===== config.mk =====
export PLATFORM = asap7
export DESIGN_NAME = memory_reg_16bit
export DESIGN_NICKNAME = d
export VERILOG_FILES = /design/src/rtl/memory_reg_16bit_pkg.sv /design/src/rtl/memory_cell_1bit.sv /design/src/rtl/memory_reg_16bit.sv
export SDC_FILE = /design/constraint.sdc
export NUM_CORES = 1
export LEC_CHECK = 0
export BUFFER_PORTS_ARGS = -buffer_cell BUFx2_ASAP7_75t_R
export CAP_MARGIN = 25
export CELL_PAD_IN_SITES_DETAIL_PLACEMENT = 2
export CELL_PAD_IN_SITES_GLOBAL_PLACEMENT = 2
export CORE_MARGIN = 1
export CORE_UTILIZATION = 28
export CORNER = BC
export DETAILED_ROUTE_END_ITERATION = 10
export PLACE_DENSITY_LB_ADDON = 0.15
export SLEW_MARGIN = 10
export SYNTH_ARGS = -nofsm -noshare
export SYNTH_HDL_FRONTEND = slang
export SYNTH_SLANG_ARGS = --single-unit

===== constraint.sdc =====
# times in ps, capacitances in fF
create_clock -name clk -period 100 [get_ports clk]
set_clock_uncertainty 15 [all_clocks]
set_input_delay 15 -clock clk [delete_from_list [all_inputs] [get_ports clk]]
set_output_delay 15 -clock clk [all_outputs]
set_load 2 [all_outputs]

===== src/rtl/memory_reg_16bit_pkg.sv =====
// Shared constants for the 16-bit storage register slice.
package memory_reg_16bit_pkg;
  localparam int          MEMREG_WIDTH   = 16;
  localparam logic [15:0] MEMREG_RST_VAL = 16'h0000;
endpackage


===== src/rtl/memory_cell_1bit.sv =====
// One storage bit: synchronous active-low reset, load enable as a recirculating mux.
module memory_cell_1bit #(
  parameter logic RST_BIT = 1'b0
) (
  input  logic clk,
  input  logic rst,
  input  logic d,
  input  logic en,
  output logic q
);

  always_ff @(posedge clk) begin
    if (!rst) q <= RST_BIT;
    else      q <= en ? d : q;
  end

endmodule


===== src/rtl/memory_reg_16bit.sv =====
// Load-enabled register built from WIDTH single-bit cells; reset loads RST_VAL.
module memory_reg_16bit
  import memory_reg_16bit_pkg::*;
#(
  parameter int                WIDTH   = MEMREG_WIDTH,
  parameter logic [WIDTH-1:0]  RST_VAL = WIDTH'(MEMREG_RST_VAL)
) (
  input  logic             clk,
  input  logic             rst,
  input  logic [WIDTH-1:0] d,
  input  logic             en,
  output logic [WIDTH-1:0] q
);

  generate
    if (WIDTH < 1) begin : g_bad_width
      $error("memory_reg_16bit: WIDTH must be at least 1");
    end
  endgenerate

  for (genvar i = 0; i < WIDTH; i++) begin : g_cell
    memory_cell_1bit #(
      .RST_BIT (RST_VAL[i])
    ) u_cell (
      .clk (clk),
      .rst (rst),
      .d   (d[i]),
      .en  (en),
      .q   (q[i])
    );
  end

endmodule


# Word level (Yosys, flattened, before mapping)
# Index checks and enable logic that the tools add are counted.
word_totals:
  register_bits: 16
  input_bits: 19
  output_inout_bits: 16
  wordCells: 16

# Longest topological paths before layout
# Gate-level depths: netlist of run 1.
logic_depth:
  depth_word: 0
  ltp_mapped: 3
  ltp_nobuf: 2

# Modules after synthesis
# A second synthesis of run 1 with hierarchy kept.
unflattened:
  hier_cells: 80
  area_unflattened_um2: 9.798
by_module_without_submodules:
  columns: ["mod", "instances", "cells_each", "area_per_inst_um2", "seq_area_each_um2"]
  rows:
  - ["memory_cell_1bit", 16, 5, 0.612, 0.292]

# Worst setup path before layout of run 1
# OpenSTA, ideal clock, no wires.
synth_timing:
  kind: "flip-flop to flip-flop"
  from: "register g_cell[0].u_cell.q (netlist name)"
  to: "register g_cell[0].u_cell.q"
  setup_time_ps: 15.1
  arrival_time_ps: 59.9
  t_required_ps: 69.9
  path_slack_ps: 10.0
  path_stages_with_launch: 3
  path_buffers: 0
  period_less_slack_ps: 90.0
  path_cell_list: "DFFHQNx1 NOR2x1 OA21x2"
synth_lines:
  columns: ["item", "line_no", "rtl"]
  rows:
  - ["to (signal assigned)", "memory_cell_1bit.sv:14", "else q <= en ? d : q;"]
  - ["to (decl)", "memory_cell_1bit.sv:9", "output logic q"]

# Worst setup path after layout of run 1
layout_timing:
  from: "register g_cell[14].u_cell.q"
  to: "output q[14]"
layout_lines:
  columns: ["item", "line_no", "rtl"]
  rows:
  - ["from (decl)", "memory_cell_1bit.sv:9", null]
  - ["from (signal assigned)", "memory_cell_1bit.sv:14", null]
  - ["to (decl)", "memory_reg_16bit.sv:12", "output logic [WIDTH-1:0] q"]
# No word-level cell between the ends.

==> flow_summary.json, run 1 <==
{
  "status": "finished with violations",
  "violations": "setup timing",
  "worst-path-max-fanout": 2,
  "area_growth_pct": 47.4,
  "io_buffer_count": 34,
  "layout_min_cycle_time_ps": 126,
  "cp.arrival_ps": 96,
  "wl_m4_um": 17,
  "die_w_um": 8.40,
  "synth_area_leader_cell": "DFFHQNx1",
  "slowest_delay_ps": 42,
  "path_buf_inv": 2,
  "num_rows": 23,
  "drt-initial-drc-count": 8,
  "drv_cap": 0,
  "vias_per_cell": 4.39,
  "grt_usage_pct": 4.54,
  "finalSetupViolCount": 16,
  "synth_nets": 119,
  "hold_ws_ps": 5.42,
  "wl_m3_um": 104,
  "yosysUniqueCellTypes": 7,
  "nets": 172,
  "crit_family": "flip-flops",
  "critical_path_class": "reg2out",
  "worstHoldPathCells": 4,
  "grt_max_degree": 19,
  "clock-root-buffer": "BUFx2",
  "cts_buffer_depth": 2,
  "cts_tree": "done",
  "ant_nets": 0,
  "synthFlopType": "DFFHQNx1",
  "grt_pass1_wl_um": 396,
  "critPathCaptureType": "output port",
  "hold_class": "in2reg",
  "crit_slowest_cell": "DFFHQNx1",
  "cp-start-kind": "flop",
  "largest_registers": "g_cell.u_cell.q x16",
  "drc": 0,
  "wirelength_um": 235,
  "max_freq_mhz": 7950,
  "cts_max_level": 1,
  "hpwl_um": 168,
  "synth_area_um2": 11.5,
  "ys.warnings.count": 1,
  "initial_core_util_pct": 29.0,
  "die_area_um2": 70.6,
  "grt_pass1_vias": 977,
  "cts_buffers": 3,
  "fillCellCount": 291,
  "synth_most_common_cell": "BUFx2",
  "final_hold_viol_count": 0,
  "place.gp.congestion": 0.493,
  "largest_reg_flops": 16,
  "power.leakage_nw": 11.1,
  "placed_cells": 162,
  "powerDensity_nw_per_um2": 30100,
  "grt_overflow": 0,
  "core_um2": 39.6,
  "yosysSeqAreaShare_pct": 40.7,
  "worst_pin_slew_ps": 44.5,
  "synth.avg_cell_area_um2": 0.115,
  "worstRegToRegCells": 3,
  "top_register": "g_cell.u_cell.q",
  "synthTopCellsByArea": "DFFHQNx1 (41%), OA21x2 (14%), AND2x2 (12%)",
  "routedWlPerCell_um": 1.19,
  "synth_top_area_share_pct": 40.7,
  "ys_ff_latch": 16,
  "io_pins": 35,
  "clock_sinks": 16,
  "insertion_delay_ps": 31,
  "setup_ws_ps": -25.9,
  "wl_m2_um": 98,
  "peakVddDrop_mv": 6.39,
  "async_flop_share_pct": 0,
  "crit_chain": "INVx1 -> BUFx3",
  "crit_cells": 2,
  "maxSlewHeadroom_pct": 86.1,
  "synthCells": 100,
  "path_clk_slew_ps": 20,
  "cp.required_ps": 70,
  "antennaDiodeCount": 0,
  "slew_viol_final": 0,
  "period_share_pct": 126,
  "drt_first_pass_iters": 2,
  "fin_cells": 197,
  "layout-drive-gt1-share_pct": 68.2,
  "grt_setup_unrepaired": "yes",
  "vias": 864,
  "dieHeight_um": 8.40
}
==> layout by cell type (no fill, tap or decap) <==
| master | instances |
|---|---|
| DFFHQNx1 | 16 |
| INVx1 | 16 |
| AND2x2 | 16 |
| BUFx3 | 31 |
| NOR2x1 | 16 |
| OA21x2 | 16 |
| BUFx6f | 2 |
| BUFx2 | 38 |
==> worst paths after layout <==
path / start / endpoint / slack [ps]
setup / recovery: g_cell[14].u_cell.q / q[14] / -26
hold / removal: d[0] / g_cell[0].u_cell.q / 5
setup reg to reg: g_cell[0].u_cell.q / g_cell[0].u_cell.q / 0.06
hold reg to reg: g_cell[6].u_cell.q / g_cell[6].u_cell.q / 35
==> per-stage QoR <==
step	power (mW)	cell area (um2)	util, %	setup slack, ps	TNS, ps
after floorplan	0.347	11.5	-	10.0	0
after global placement	0.366	13.9	35.2	-10.6	-144
after detailed placement	0.368	13.9	35.2	-11.9	-160
after CTS	0.513	16.8	42.5	-28.0	-404
after global routing	0.525	16.9	42.7	-30.6	-462
final	0.509	16.9	42.7	-25.9	-388
==> per-layer routing <==
| metal | share of wire, % | global-route usage, % | vias up |
|---|---|---|---|
| M4 | 7.2 | 2.10 | 18 |
| M5 | 6.4 | 2.46 | 0 |
| M6 | 0 | 0 | 0 |
| M3 | 44 | 9.09 | 37 |
| M1 | - | - | 382 |
| M2 | 42 | 8.69 | 427 |
| M7 | 0 | 0 | - |
==> worst reg2reg max path: stages, from the launching register on <==
cell      delay (ps)
DFFHQNx1          40
BUFx3             16
NOR2x1             7
OA21x2            16
==> layout make-up <==
| class | instances | area (um2) | area share, % |
|---|---|---|---|
| clock buffers | 3 | 0.219 | 1.29 |
| inverters | 16 | 0.700 | 4.14 |
| well taps | 46 | 1.34 | 7.93 |
| multi-input cells | 48 | 4.43 | 26.2 |
| flip-flops and latches | 16 | 4.67 | 27.6 |
| repair buffers | 68 | 5.55 | 32.8 |
==> kinds of logic (layout without fill, tap and decap cells) <==
kind of cell | Yosys count | count (layout) | synth area share [%]
buf+inv | 36 | 87 | 20.7
simple gates | 32 | 32 | 24.4
compound gates | 16 | 16 | 14.2
flops | 16 | 16 | 40.7
==> what timing repair did <==
item | in CTS | in global routing
setup buffers | 14 | 3
hold buffers | 17 | 0
resized for setup | 16 | 0
pin swaps | 0 | 2
gates cloned | 0 | 0
endpoints found under the setup margin | 16 | 25
endpoints found under the hold margin | 16 | 0
==> where the power goes <==
part | switching (mW) | internal [mW]
Sequential | 0.00754 | 0.254
Clock | 0.0714 | 0.0410
Combinational | 0.0502 | 0.0847
Note: power is estimated with default switching activity, not from simulation.
==> inputs of run 2 (changes only) <==
Settings changed: ABC_AREA set to 1, CORE_UTILIZATION 28 to 31, RECOVER_POWER set to 50.
==> flow_summary.json, run 2 <==
{
  "peakVddDrop_mv": 5.38,
  "dieHeight_um": 8.60,
  "vias": 985,
  "powerDensity_nw_per_um2": 30000,
  "violations": "setup timing",
  "insertion_delay_ps": 33,
  "place.gp.congestion": 0.483,
  "slowest_delay_ps": 39,
  "critPathCaptureType": "output port",
  "setup_tns_ps": -420,
  "grt_overflow": 0,
  "initial_core_util_pct": 31.9,
  "synth_area_um2": 13.5,
  "dp_slack_ps": -12.7,
  "drv_cap": 0,
  "synthCells": 102,
  "synth_common_cells": "NOR2x2 (20), BUFx2 (16), DFFHQNx1 (16), INVx1 (16), OAI21x1 (16)",
  "grt_max_degree": 17,
  "area_growth_pct": 51.1,
  "grt_usage_pct": 5.28,
  "crit_slowest_cell": "DFFHQNx1",
  "synthFlopType": "DFFHQNx1",
  "core_um2": 42.3,
  "synth.avg_cell_area_um2": 0.133,
  "synth_top_area_share_pct": 34.5,
  "period_share_pct": 126,
  "cp-start-kind": "flop",
  "path_clk_slew_ps": 21,
  "largest_registers": "g_cell.u_cell.q x16",
  "largest_reg_flops": 16,
  "yosysSeqAreaShare_pct": 34.5,
  "hold_class": "in2reg",
  "crit_chain": "INVx1 -> BUFx3",
  "drt-initial-drc-count": 3,
  "p_seq_share_pct": 42.6,
  "status": "finished with violations",
  "synth_nets": 121,
  "synth_area_leader_cell": "DFFHQNx1",
  "routedWlPerCell_um": 1.29,
  "postPlaceCellArea_um2": 15.7,
  "grt_pass1_vias": 1115,
  "synth_most_common_cell": "NOR2x2",
  "worst-path-max-fanout": 2,
  "die_w_um": 8.60,
  "p_total_mw": 0.613,
  "io_buffer_count": 34,
  "layout_commonest_cell": "BUFx2",
  "finalSetupViolCount": 19,
  "grt_setup_unrepaired": "yes",
  "wirelength_um": 288,
  "layout-drive-gt1-share_pct": 65.7,
  "yosysUniqueCellTypes": 9,
  "fillCellCount": 309,
  "design_area_um2": 20.4,
  "ant_nets": 0,
  "nets": 195,
  "synthTopCellsByArea": "DFFHQNx1 (35%), NOR2x2 (22%), OAI21x1 (14%)",
  "ys_ff_latch": 16,
  "cts_max_level": 1,
  "die_area_um2": 74.0,
  "async_flop_share_pct": 0,
  "rrSetupSlack_ps": -7,
  "internal_power_mw": 0.429,
  "cts_buffers": 3,
  "cts_tree": "done",
  "maxSlewHeadroom_pct": 89.9,
  "final_cell_mix": "BUFx2 (54), BUFx3 (36), NOR2x2 (20)",
  "grt_pass1_wl_um": 493,
  "cts_buffer_depth": 2,
  "critical_path_class": "reg2out",
  "cp.required_ps": 70,
  "layout_min_cycle_time_ps": 126,
  "setup_ws_ps": -26.0,
  "power.leakage_nw": 11.7,
  "cp.arrival_ps": 96,
  "clock-root-buffer": "BUFx2",
  "antennaDiodeCount": 0,
  "drc": 0,
  "drt_first_pass_iters": 2,
  "p_sw_mw": 0.184,
  "placed_cells": 167,
  "io_pins": 35,
  "path_buf_inv": 2,
  "clkPwrFrac_pct": 23.5,
  "clock_sinks": 16,
  "final_hold_viol_count": 0,
  "combPwrFrac_pct": 34.0,
  "slew_viol_final": 0,
  "vias_per_cell": 4.42,
  "hpwl_um": 182,
  "ys.warnings.count": 1,
  "p_sw_share_pct": 30.0,
  "crit_family": "flip-flops",
  "top_register": "g_cell.u_cell.q",
  "worst_pin_slew_ps": 32.4,
  "num_rows": 24,
  "fin_cells": 223,
  "max_freq_mhz": 7930
}
-- run 2: cell count changes after synthesis, sizes merged --
| cell | delta |
|---|---|
| OAI21 | +16 |
| AND2 | -16 |
| BUF | +1 |
| INV | +1 |
| OA21 | -16 |
| NOR2 | +16 |
-- run 2: cells by family after synthesis --
group	Yosys count	synth area share (%)
DFF	16	34.5
and+or+nand+nor	32	29.3
AOI/OAI and AO/OA	16	13.8
buffers and inverters	38	22.3
-- run 2: through the flow --
stage | hold WS, ps | util, %
after floorplan | 3.48 | -
after global placement | 17.0 | 37.2
after detailed placement | 17.3 | 37.2
after CTS | 1.40 | 47.5
after global routing | 2.22 | 48.2
final | 2.21 | 48.2
-- run 2: layer usage --
| metal | vias up | track usage (%) | wire (um) |
|---|---|---|---|
| M1 | 429 | - | - |
| M2 | 495 | 9.56 | 109 |
| M3 | 43 | 11.6 | 143 |
| M4 | 18 | 2.63 | 20 |
| M5 | 0 | 1.55 | 14 |
| M6 | 0 | 0 | 0 |
| M7 | - | 0 | 0 |
-- run 2: what timing repair did --
action | in CTS | in global routing
hold buffers | 33 | 0
setup buffers | 16 | 10
pin swaps | 0 | 14
gates resized for setup | 16 | 1
hold endpoints to repair | 16 | 0
setup endpoints to repair | 16 | 27
-- run 2: power by group through the flow --
| stage | registers [mW] | logic, mW | clock network (mW) |
|---|---|---|---|
| 3_5_place_dp | 0.270 | 0.144 | 0 |
| 6_report | 0.261 | 0.208 | 0.144 |
| 4_1_cts | 0.261 | 0.203 | 0.148 |
| 5_1_grt | 0.262 | 0.219 | 0.154 |
| 2_1_floorplan | 0.269 | 0.123 | 0 |
| 3_3_place_gp | 0.269 | 0.143 | 0 |
-- run 2: final timing paths --
path,cells past startpoint,from,to
hold / removal,4,en,g_cell[15].u_cell.q
setup / recovery,2,g_cell[14].u_cell.q,q[14]
setup reg to reg,5,g_cell[9].u_cell.q,g_cell[9].u_cell.q
hold reg to reg,4,g_cell[8].u_cell.q,g_cell[8].u_cell.q
-- run 2: cell type report --
type                       count  area, um2  share of cell area (%)
timing repair buffer          90       7.30                    35.8
multi-input combinational     48       5.83                    28.6
sequential                    16       4.67                    22.8
tap                           48       1.40                    6.85
inverter                      17      0.889                    4.35
clock buffer                   4      0.335                    1.64
-- run 2: worst register-to-register path, delay by kind of cell (launching register included) --
kind            cells  stage delay, ps
flops               1              37
simple gates        1               8
compound gates      1               7
buf+inv             3              35
==> inputs of run 3 (changes only) <==
Settings changed: GPL_TIMING_DRIVEN set to 0, REMOVE_ABC_BUFFERS set to 1.
==> flow_summary.json, run 3 (synthesized netlist as in run 2, its figures left out) <==
{
  "setup_ws_ps": -26.2,
  "crit_path_end": "q[9]",
  "wirelength_um": 286,
  "period_share_pct": 126,
  "crit_slowest_cell": "DFFHQNx1",
  "io_pins": 35,
  "hpwl_um": 170,
  "cts_buffers": 3,
  "antennaDiodeCount": 0,
  "max_freq_mhz": 7930,
  "hold_class": "in2reg",
  "num_rows": 24,
  "slowest_delay_ps": 40,
  "nets": 187,
  "routedWlPerCell_um": 1.34,
  "utilization_pct": 46.0,
  "design_area_um2": 19.5,
  "layout-drive-gt1-share_pct": 63.9,
  "worst-path-max-fanout": 2,
  "rrSetupSlack_ps": -1,
  "finalSetupViolCount": 24,
  "powerDensity_nw_per_um2": 29600,
  "drt_first_pass_iters": 2,
  "maxSlewHeadroom_pct": 73.6,
  "grt_pass1_vias": 1140,
  "regToRegEndpoint": "g_cell[9].u_cell.q",
  "ant_nets": 0,
  "worstHoldStart": "rst",
  "cp-start-kind": "flop",
  "cts_max_level": 1,
  "critPathCaptureType": "output port",
  "grt_usage_pct": 5.24,
  "peakVddDrop_mv": 4.81,
  "die_area_um2": 74.0,
  "initial_core_util_pct": 31.9,
  "final_cell_mix": "BUFx2 (52), BUFx3 (33), NOR2x2 (20)",
  "drc": 0,
  "cp.required_ps": 70,
  "p_total_mw": 0.575,
  "cts_buffer_depth": 2,
  "insertion_delay_ps": 31,
  "vias": 968,
  "path_clk_slew_ps": 21,
  "status": "finished with violations",
  "layout_commonest_cell": "BUFx2",
  "final_hold_viol_count": 0,
  "grt_max_degree": 18,
  "slew_viol_final": 0,
  "power.leakage_nw": 10.9,
  "crit_chain": "INVx1 -> BUFx3",
  "cts_tree": "done",
  "drt-initial-drc-count": 38,
  "worst_pin_slew_ps": 84.6,
  "die_w_um": 8.60,
  "core_um2": 42.3,
  "io_buffer_count": 34,
  "dieHeight_um": 8.60,
  "grt_setup_unrepaired": "yes",
  "area_growth_pct": 44.0,
  "drv_cap": 0,
  "worstRegToRegCells": 4,
  "grt_pass1_wl_um": 488,
  "largest_registers": "g_cell.u_cell.q x16",
  "r2r_start": "g_cell[9].u_cell.q",
  "clock_sinks": 16,
  "fin_cells": 214,
  "cp.arrival_ps": 96,
  "crit_path_start": "g_cell[9].u_cell.q",
  "place.gp.congestion": 0.482,
  "postPlaceCellArea_um2": 15.3,
  "violations": "setup timing",
  "grt_overflow": 0,
  "clock-root-buffer": "BUFx2",
  "placed_cells": 163,
  "layout_min_cycle_time_ps": 126,
  "largest_reg_flops": 16,
  "top_register": "g_cell.u_cell.q",
  "critical_path_class": "reg2out",
  "vias_per_cell": 4.52,
  "fillCellCount": 312
}
[run 3: through the flow]
step	setup WS (ps)	hold slack [ps]	TNS [ps]
3_5_place_dp	-47.1	17.4	-738
3_3_place_gp	-46.3	17.0	-724
2_1_floorplan	5.98	-0.934	0
4_1_cts	-26.4	3.05	-397
6_report	-26.2	3.18	-391
5_1_grt	-30.7	3.96	-502
[run 3: how the worst min path moves through the flow]
| stage | slack [ps] | end | depth (start not counted) |
|---|---|---|---|
| 2_1_floorplan | -0.9 | g_cell[10].u_cell.q | 2 |
| 3_3_place_gp | 17 | g_cell[10].u_cell.q | 3 |
| 3_5_place_dp | 17 | g_cell[6].u_cell.q | 3 |
| 4_1_cts | 3 | g_cell[14].u_cell.q | 5 |
| 5_1_grt | 4 | g_cell[0].u_cell.q | 5 |
| 6_report | 3 | g_cell[8].u_cell.q | 3 |
[run 3: critical path: cells and delay by family, from the launching register on]
kind / cells / cell delay, ps
flip-flops: 1 / 40
buffers and inverters: 2 / 25
[run 3: power by group]
part | total, mW | internal [mW] | switching (mW)
sequential | 0.261 | 0.256 | 0.00485
clock | 0.117 | 0.0411 | 0.0756
combinational | 0.198 | 0.100 | 0.0976
total | 0.575 | 0.397 | 0.178
[run 3: timing repair]
item                                    4_1_cts  5_1_grt
pin swaps                                     1        2
hold buffers                                 32        0
resized for setup                            17        0
endpoints found under the hold margin        16        0
setup buffers                                13        7
endpoints found under the setup margin       32       28
cloned                                        0        0
[run 3: layout make-up]
type                       count  area [um2]  area share (%)
multi-input combinational     48        5.83            30.0
tap                           48        1.40            7.19
clock buffer                   3       0.219            1.12
inverter                      17       0.889            4.57
timing repair buffer          82        6.46            33.2
sequential                    16        4.67            24.0
[run 3: per-layer routing]
layer / track usage, % / up-vias / wire, um
M7: 0 / - / 0
M6: 0 / 0 / 0
M5: 3.51 / 0 / 26
M4: 1.59 / 27 / 13
M3: 11.4 / 37 / 151
M2: 8.86 / 492 / 93
M1: - / 412 / -
